## config.mk

```make
export PLATFORM = asap7
export DESIGN_NAME = imm_gen_pipe
export DESIGN_NICKNAME = d
export VERILOG_FILES = /design/src/rtl/imm_gen_pipe_pkg.sv /design/src/rtl/imm_gen_pipe_decode.sv /design/src/rtl/imm_gen_pipe.sv
export SDC_FILE = /design/constraint.sdc
export NUM_CORES = 1
export LEC_CHECK = 0
export BUFFER_PORTS_ARGS = -buffer_cell BUFx4_ASAP7_75t_R
export CELL_PAD_IN_SITES_DETAIL_PLACEMENT = 0
export CELL_PAD_IN_SITES_GLOBAL_PLACEMENT = 1
export CORE_ASPECT_RATIO = 1.25
export CORE_UTILIZATION = 30
export CORNER = BC
export DETAILED_ROUTE_END_ITERATION = 12
export PLACE_DENSITY_LB_ADDON = 0.1
export SYNTH_ARGS = -nofsm -noshare
export SYNTH_HDL_FRONTEND = slang
export SYNTH_SLANG_ARGS = --single-unit
```

## constraint.sdc

```tcl
# times in ps, capacitances in fF
create_clock -name clk -period 593 [get_ports clk]
set_clock_uncertainty 5 [all_clocks]
set_input_delay 88.95 -clock clk [delete_from_list [all_inputs] [get_ports clk]]
set_output_delay 88.95 -clock clk [all_outputs]
set_load 2 [all_outputs]
```

## src/rtl/imm_gen_pipe_pkg.sv

```systemverilog
// Shared definitions for the buffered immediate generator: opcodes and
// immediate-format encoding.
package imm_gen_pipe_pkg;

  localparam int unsigned TYPE_W = 3;

  localparam logic [6:0] OP_LOAD   = 7'b0000011;
  localparam logic [6:0] OP_IMM    = 7'b0010011;
  localparam logic [6:0] OP_IMM32  = 7'b0011011;
  localparam logic [6:0] OP_JALR   = 7'b1100111;
  localparam logic [6:0] OP_STORE  = 7'b0100011;
  localparam logic [6:0] OP_BRANCH = 7'b1100011;
  localparam logic [6:0] OP_LUI    = 7'b0110111;
  localparam logic [6:0] OP_AUIPC  = 7'b0010111;
  localparam logic [6:0] OP_JAL    = 7'b1101111;

  typedef enum logic [TYPE_W-1:0] {
    IMM_NONE = 3'd0,
    IMM_I    = 3'd1,
    IMM_S    = 3'd2,
    IMM_B    = 3'd3,
    IMM_U    = 3'd4,
    IMM_J    = 3'd5
  } imm_type_e;

endpackage

```

## src/rtl/imm_gen_pipe_decode.sv

```systemverilog
// Combinational immediate decoder: format, sign-extended immediate,
// PC-relative target and illegal-opcode flag.
module imm_decode
  import imm_gen_pipe_pkg::*;
#(
  parameter int unsigned XLEN = 64
) (
  input  logic [31:0]       i_inst,
  input  logic [XLEN-1:0]   i_pc,
  output logic [XLEN-1:0]   o_imm,
  output logic [XLEN-1:0]   o_target,
  output logic [TYPE_W-1:0] o_type,
  output logic              o_illegal
);

  imm_type_e   w_type;
  logic [31:0] w_imm32;

  // Every format fits in 32 bits; one sign extension to XLEN covers all.
  always_comb begin
    w_type    = IMM_NONE;
    w_imm32   = '0;
    o_illegal = 1'b0;
    case (i_inst[6:0])
      OP_LOAD, OP_IMM, OP_JALR: begin
        w_type  = IMM_I;
        w_imm32 = {{20{i_inst[31]}}, i_inst[31:20]};
      end
      OP_IMM32: begin
        if (XLEN == 64) begin
          w_type  = IMM_I;
          w_imm32 = {{20{i_inst[31]}}, i_inst[31:20]};
        end else begin
          o_illegal = 1'b1;
        end
      end
      OP_STORE: begin
        w_type  = IMM_S;
        w_imm32 = {{20{i_inst[31]}}, i_inst[31:25], i_inst[11:7]};
      end
      OP_BRANCH: begin
        w_type  = IMM_B;
        w_imm32 = {{20{i_inst[31]}}, i_inst[7], i_inst[30:25], i_inst[11:8], 1'b0};
      end
      OP_LUI, OP_AUIPC: begin
        w_type  = IMM_U;
        w_imm32 = {i_inst[31:12], 12'b0};
      end
      OP_JAL: begin
        w_type  = IMM_J;
        w_imm32 = {{12{i_inst[31]}}, i_inst[19:12], i_inst[20], i_inst[30:21], 1'b0};
      end
      default: o_illegal = 1'b1;
    endcase
  end

  assign o_imm    = XLEN'($signed(w_imm32));
  assign o_target = i_pc + o_imm;
  assign o_type   = w_type;

endmodule

```

## src/rtl/imm_gen_pipe.sv

```systemverilog
// Buffered immediate generator: decodes {inst, pc} on push and queues the
// results in a DEPTH-entry FIFO behind a valid/ready handshake.
module imm_gen_pipe
  import imm_gen_pipe_pkg::*;
#(
  parameter int unsigned XLEN  = 64,
  parameter int unsigned DEPTH = 2
) (
  input  logic              clk,
  input  logic              rst_n,
  input  logic              flush,
  input  logic              in_valid,
  output logic              in_ready,
  input  logic [31:0]       in_inst,
  input  logic [XLEN-1:0]   in_pc,
  output logic              out_valid,
  input  logic              out_ready,
  output logic [XLEN-1:0]   out_imm,
  output logic [XLEN-1:0]   out_target,
  output logic [TYPE_W-1:0] out_type,
  output logic              out_illegal
);

  localparam int unsigned PTR_W = $clog2(DEPTH);
  localparam int unsigned CNT_W = PTR_W + 1;

  logic [XLEN-1:0]   w_imm;
  logic [XLEN-1:0]   w_target;
  logic [TYPE_W-1:0] w_type;
  logic              w_illegal;
  logic              w_push;
  logic              w_pop;

  logic [PTR_W-1:0]  r_wr_ptr;
  logic [PTR_W-1:0]  r_rd_ptr;
  logic [CNT_W-1:0]  r_count;

  logic [XLEN-1:0]   r_imm     [DEPTH];
  logic [XLEN-1:0]   r_target  [DEPTH];
  logic [TYPE_W-1:0] r_type    [DEPTH];
  logic              r_illegal [DEPTH];

  imm_decode #(
    .XLEN(XLEN)
  ) u_decode (
    .i_inst    (in_inst),
    .i_pc      (in_pc),
    .o_imm     (w_imm),
    .o_target  (w_target),
    .o_type    (w_type),
    .o_illegal (w_illegal)
  );

  // Ready depends only on the registered count, never on out_ready.
  assign in_ready  = (r_count < CNT_W'(DEPTH));
  assign out_valid = (r_count != '0);
  assign w_push    = in_valid && in_ready && !flush;
  assign w_pop     = out_valid && out_ready && !flush;

  always_ff @(posedge clk or negedge rst_n) begin
    if (!rst_n) begin
      r_wr_ptr <= '0;
      r_rd_ptr <= '0;
      r_count  <= '0;
    end else if (flush) begin
      r_wr_ptr <= '0;
      r_rd_ptr <= '0;
      r_count  <= '0;
    end else begin
      if (w_push) r_wr_ptr <= r_wr_ptr + PTR_W'(1);
      if (w_pop)  r_rd_ptr <= r_rd_ptr + PTR_W'(1);
      case ({w_push, w_pop})
        2'b10:   r_count <= r_count + CNT_W'(1);
        2'b01:   r_count <= r_count - CNT_W'(1);
        default: r_count <= r_count;
      endcase
    end
  end

  always_ff @(posedge clk) begin
    if (w_push) begin
      r_imm[r_wr_ptr]     <= w_imm;
      r_target[r_wr_ptr]  <= w_target;
      r_type[r_wr_ptr]    <= w_type;
      r_illegal[r_wr_ptr] <= w_illegal;
    end
  end

  // Storage is unreset; outputs are gated so an empty FIFO presents zeros.
  assign out_imm     = out_valid ? r_imm[r_rd_ptr]     : '0;
  assign out_target  = out_valid ? r_target[r_rd_ptr]  : '0;
  assign out_type    = out_valid ? r_type[r_rd_ptr]    : '0;
  assign out_illegal = out_valid ? r_illegal[r_rd_ptr] : 1'b0;

endmodule

```

==> key figures, run 1 <==
Worst setup path
  – CP max stage cell: AO211x2
  – CP most frequent cell: AO32x1
  – Critical R2R Capture: r_imm[1][2]
  – Setup CP Type: primary input to register
  – Max Fanout on Critical Path: 28
  – Crit end category: register
  – Critical Path AT: around 520 ps
  – Crit path max-delay family: compound AO/OA/AOI/OAI gates
  – Critical path buffers and inverters: 1
  – CP Launch Type: primary input
  – Internal reg-to-reg setup slack: between 200 and 300 ps
  – CP cell instances: BUFx4 > AND3x2 > AND4x2 > AO211x2 > NAND2x1 > AO32x1 > AND3x1 > AND3x1 > AO221x1 > AO21x1 > AO32x1 > AO32x1 > XNOR2x1 > OA21x2
  – Req. time, crit path: approximately 650 ps
  – Reg2reg path depth: 5
  – R2r startpoint: r_count[1]
  – CP max stage delay: between 50 and 60 ps

Pwr
  – Leakage: 188.1 nW
  – Power Density: 7327 mW/mm^2
  – IR drop worst, VDD: 0.002672 V

Layout
  – Most common cell after layout, fill and taps aside: BUFx4
  – # fillers: between 4000 and 5000
  – Most frequent cells in the layout: BUFx4, NAND2x1, DFFHQNx1
  – Layout cell share with drive strength beyond 1: 42.88%
  – Fin area: between 200 and 300 sq um
  – Ant diodes: 0
  – Final Util: ~33%
  – Synth-to-Final Area Change: 10.22%
  – Nets: roughly 2300

Floorplanning
  – Die Ht: 34.08 um
  – Die outline width: between 20 and 30 um
  – Num ports: roughly 240
  – Row count: 118
  – CORE AREA: just over 800 sq um
  – Die area: roughly 940 sq um
  – Initial Util: between 30 and 40%

Clock network
  – TritonCTS clock tree: built
  – CTS H-tree lvls: 1
  – # clock sinks: a little over 200
  – Max clock buf depth: 3
  – Num CTS Buffers: 14
  – CTS root buf: BUFx8
  – Hold_buf cts: 0
  – Clock-pin slew on the worst setup and hold paths: 12 ps
  – CTS resizes: 0
  – Post-CTS setup buffer count: 0
  – Worst skew pair latency: 63 ps

STA
  – Final setup viols: 0
  – Slew HR: between 30 and 40%
  – RSZ-0062 raised after global routing: false
  – Hold violation count in the final report: 0
  – Final hold slack: approximately 16 ps
  – Post-route setup TNS: 0 ps
  – Final worst slack: ~130 ps
  – Final period utilization: approximately 79%
  – Peak Freq: approximately 2100 MHz
  – Worst-margin pin slew: around 220 ps
  – Final min period: ~470 ps
  – Max-slew violation count: 0

Place
  – Dpl cell area: 266.8 sq um
  – IO Port Bufs: between 200 and 250
  – Place WS: roughly 67 ps
  – Routability cong.: between 0.6 and 0.7
  – HPWL Detailed: 6568 um

Run
  – Max_cap viols: 0

Global route
  – GR Util All Layers: around a tenth
  – First-pass GRT wire length: around 12000 um
  – Vias in the first global route: 17320
  – Largest net degree at the start of global routing: 90
  – Grt ovf: 0

Yosys
  – Seq/Total Area, Yosys: approximately a quarter
  – Cell taking the most area after synthesis: DFFHQNx1
  – Cell variety after synth: 47
  – Mapped Cells: between 2000 and 2500
  – Dominant cells by area after synthesis: DFFHQNx1, NAND2x1, XNOR2x2
  – Synth top area share: a little under a quarter
  – Post-synthesis average cell area: about 0.12 sq um
  – FF+latch count, synth: slightly above 200
  – Synth Flop Type: DFFHQNx1
  – Post-synth ARST share: 1.961%
  – Post-synthesis cell area: 247.0 sq um
  – Yosys warning count: 1

Worst hold path
  – Worst Hold Class: primary input to asynchronous set/reset pin

Detailed routing
  – Drt drc: 0
  – Drt first pass iters: 4
  – DR vias: roughly 20000
  – Post-Route WL: ~8400 um
  – DR iter-0 viols: between 400 and 500
  – Wirelength per Cell: 3.374 um
  – Vias per inst: 7.978
  – Antenna-violating nets left: 0

Outcome
  – Status: completed
[cells in the mapped netlist (2+ instances only)]
cell type      n
OR5x1         14
AND3x1        75
AO221x1       31
AND5x1        25
DFFHQNx1     200
OR2x2         29
XNOR2x1        3
AO31x2         8
AOI211x1       8
AO21x1       163
OA222x2        2
BUFx2        204
NOR2x1        51
OA21x2       150
AO211x2        5
BUFx6f         2
NAND3x1        2
MAJx2         29
AO32x1        39
OA211x2      122
OAI21x1       19
OR4x1         38
DFFASRHQNx1    4
OA31x2         6
OA22x2         3
XNOR2x2      112
XOR2x2        11
AO22x1        19
NAND2x1      229
OR3x1         39
INVx1        186
AND4x1        27
AND2x2       171
BUFx3          5
AOI21x1       69
AOI22x1        7
AO222x2        2
AOI221x1       6
[per-stage QoR]
stage	total power, W	cells
after floorplan	0.001423	2127
after global placement	0.001578	2471
after detailed placement	0.001581	2471
after CTS	0.002009	2495
after global routing	0.002060	2495
final	0.001995	2495
[metal layers]
| layer | wire length, um | share of wire (%) | track usage, % | up-vias |
|---|---|---|---|---|
| M3 | 4588 | 55 | 24.14 | 999 |
| M5 | 221 | 2.6 | 1.696 | 0 |
| M2 | 3108 | 37 | 21.44 | 11250 |
| M7 | 0 | 0 | 0 | - |
| M4 | 499 | 5.9 | 1.848 | 153 |
| M1 | - | - | - | 7505 |
| M6 | 0 | 0 | 0 | 0 |
[cells by family after synthesis]
group / synth area share (%)
other: 0.01771
buffers and inverters: 9.635
AO/OA/AOI/OAI: 30.39
AND/OR/NAND/NOR: 25.91
flip-flops: 24.23
adder cells (fa/ha/maj): 1.623
XOR/XNOR: 8.200
[state kept, by name (all words and copies together) (netlist names)]
name       flops
r_wr_ptr       1
r_target     128
r_imm         64
r_type         6
r_rd_ptr       1
r_count        2
r_illegal      2
[where the power goes]
group          internal [W]  switching, W
sequential         0.000751     0.0000852
combinational      0.000390      0.000334
clock              0.000226      0.000208
[worst max path at each step]
stage	to	cells past startpoint	start	slack, ps
final	r_target[0][49]	14	in_inst[2]	126
after global routing	r_target[0][63]	15	in_inst[3]	124
after CTS	r_target[0][63]	15	in_inst[3]	140
after detailed placement	r_target[1][49]	14	in_inst[2]	67
after global placement	r_target[1][49]	14	in_inst[2]	72
after floorplan	r_target[0][56]	18	in_inst[3]	135
[area by class of cell]
cell class	count	area (sq um)	area share (%)
Tap cell	296	8.631	3.171
Inverter	187	8.194	3.010
Timing Repair Buffer	259	26.54	9.748
Sequential cell	204	59.84	21.98
Tie cell	4	0.1750	0.06427
Clock inverter	4	0.6124	0.2250
Multi-Input combinational cell	1521	163.4	60.04
Clock buffer	20	4.782	1.757
No activity file was read; power rests on OpenSTA's default activity.
==> inputs of run 2 (changes only) <==
==> constraint.sdc (replaced) <==
# times in ps, capacitances in fF
create_clock -name clk -period 400 [get_ports clk]
set_clock_uncertainty 5 [all_clocks]
set_input_delay 60 -clock clk [delete_from_list [all_inputs] [get_ports clk]]
set_output_delay 60 -clock clk [all_outputs]
set_load 2 [all_outputs]
==> key figures, run 2 (synthesized netlist as in run 1, its figures left out) <==
Outcome
  – Status: completed

Layout
  – Most frequent cells in the layout: BUFx4, BUFx3, NAND2x1
  – Layout cell share with drive strength beyond 1: 49.02% (+6.1 points)
  – Largest registers: r_target: 128 flops, r_imm: 64 flops, r_type: 6 flops
  – # fillers: 4212 (+3.7%)
  – Number of flip-flops in the largest register: 128 (unchanged)
  – Nets: 2536 (+11%)
  – Most common cell after layout, fill and taps aside: BUFx4
  – Synth-to-Final Area Change: 19.65%
  – Largest register by flop count: r_target
  – Ant diodes: 0 (unchanged)

STA
  – RSZ-0062 raised after global routing: false
  – Hold violation count in the final report: 0 (unchanged)
  – Max-slew violation count: 0 (unchanged)
  – Final setup viols: 0 (unchanged)
  – Post-route setup TNS: 0 ps (unchanged)
  – Peak Freq: 2567 MHz
  – Worst-margin pin slew: 226.2 ps (+9.547 ps)
  – Slew HR: 29.32% (-3.0 points)
  – Final min period: just under 400 ps
  – Final period utilization: a little over nine tenths

Clock network
  – Num CTS Buffers: 13 (-1)
  – # clock sinks: 204 (unchanged)
  – CTS root buf: BUFx8
  – TritonCTS clock tree: built
  – CTS H-tree lvls: 1 (unchanged)
  – Max clock buf depth: 3 (unchanged)
  – Clock-pin slew on the worst setup and hold paths: 14 ps (about the same)
  – CTS resizes: 0 (unchanged)
  – Worst skew pair latency: 63 ps (about the same)

Floorplanning
  – Initial Util: 30.29% (unchanged)
  – Num ports: 235 (unchanged)
  – Die Ht: 34.08 um (unchanged)
  – CORE AREA: 815.5 sq um (unchanged)
  – Die area: 942.7 sq um (unchanged)
  – Die outline width: 27.66 um (unchanged)
  – Row count: 118 (unchanged)

Worst setup path
  – Setup CP Type: register to output port
  – CP Launch Type: register
  – CP max stage cell: DFFASRHQNx1
  – CP cell instances: BUFx6f > NAND2x1 > OA211x2 > BUFx4
  – CP max stage delay: 78 ps (+25 ps)
  – Req. time, crit path: 335 ps (-312 ps)
  – Critical Path AT: 325 ps (-197 ps)
  – Internal reg-to-reg setup slack: 133 ps (-141 ps)
  – Max Fanout on Critical Path: 75 (+170%)
  – Crit end category: output port
  – Crit path max-delay family: flip-flops
  – Critical path buffers and inverters: 2 (+1)

Detailed routing
  – Drt first pass iters: 4 (unchanged)
  – Antenna-violating nets left: 0 (unchanged)
  – Wirelength per Cell: 3.146 um (-6.7%)
  – Post-Route WL: 8608 um (+2.3%)
  – Vias per inst: 7.698 (-3.5%)
  – DR vias: 21060 (+5.8%)
  – Drt drc: 0 (unchanged)
  – DR iter-0 viols: 489 (+14%)

Global route
  – First-pass GRT wire length: 12070 um (+3.5%)
  – GR Util All Layers: 10.57% (+0.28 points)
  – Largest net degree at the start of global routing: 76 (-16%)
  – Vias in the first global route: 18390 (+6.2%)
  – Grt ovf: 0 (unchanged)

Place
  – HPWL Detailed: 7055 um (+7.4%)
  – IO Port Bufs: 234 (unchanged)
  – Routability cong.: 0.6239 (+2.4%)

Worst hold path
  – Worst Hold Class: primary input to asynchronous set/reset pin

Pwr
  – Overall power: 0.003014 W (+51%)
  – Leakage: 214.8 nW (+14%)
  – Power Density: 10200 mW/mm^2 (+39%)
  – IR drop worst, VDD: 0.003940 V (+47%)

Run
  – Max_cap viols: 0 (unchanged)
[run 2: layer usage]
layer	wire length, um	global-route usage (%)	up-vias
M1	-	-	7989
M2	3164	21.80	12030
M3	4798	25.32	896
M4	442	1.651	148
M5	202	1.544	0
M6	0	0	0
M7	0	0	-
[run 2: path summary, 6_finish.rpt]
path | start | to | cells after the start
min in group clk | flush | r_count[1] | 3
hold / removal | rst_n | r_wr_ptr | 3
setup reg to reg | r_count[1] | r_imm[1][29] | 5
hold reg to reg | r_illegal[0] | r_illegal[0] | 1
max in group asynchronous | rst_n | r_rd_ptr | 3
setup / recovery | r_rd_ptr | out_illegal | 4
[run 2: timing repair]
| action | in CTS | in global routing |
|---|---|---|
| endpoints found under the hold margin | 5 | 0 |
| hold buffers | 3 | 0 |
| setup buffers | 0 | 0 |
[run 2: where the power goes]
part	leakage [nW]	internal (W)	switching, W
clock network	5.13	0.000350	0.000298
registers	30.3	0.00111	0.000124
logic	179	0.000619	0.000510
total	215	0.00208	0.000933
[run 2: cell type report]
cell class              count  area (sq um)  share of cell area [%]
clock buffers              18         4.913                   1.663
flip-flops and latches    204         59.84                   20.25
clock inverters             3        0.3353                  0.1135
multi-input cells        1521         164.0                   55.49
well taps                 296         8.631                   2.921
tie cells                   4        0.1750                 0.05921
repair buffers            503         49.41                   16.72
inverters                 187         8.223                   2.783
[run 2: stage by stage]
step                      hold WS [ps]  utilization (%)  instance area (sq um)  cells  setup slack [ps]
final                            11.54            36.24                  295.5   2736             10.41
after global routing             8.193            36.24                  295.5   2736             14.94
after detailed placement         30.34            35.56                  290.0   2712            -42.24
after floorplan                  29.29                -                  248.4   2127            -13.35
after global placement           30.06            35.56                  290.0   2712            -39.42
after CTS                        8.368            36.24                  295.5   2736             28.01
[run 2: worst min-delay path, cell delays in order]
cell	delay (ps)
BUFx2	10
BUFx4	16
BUFx2	16
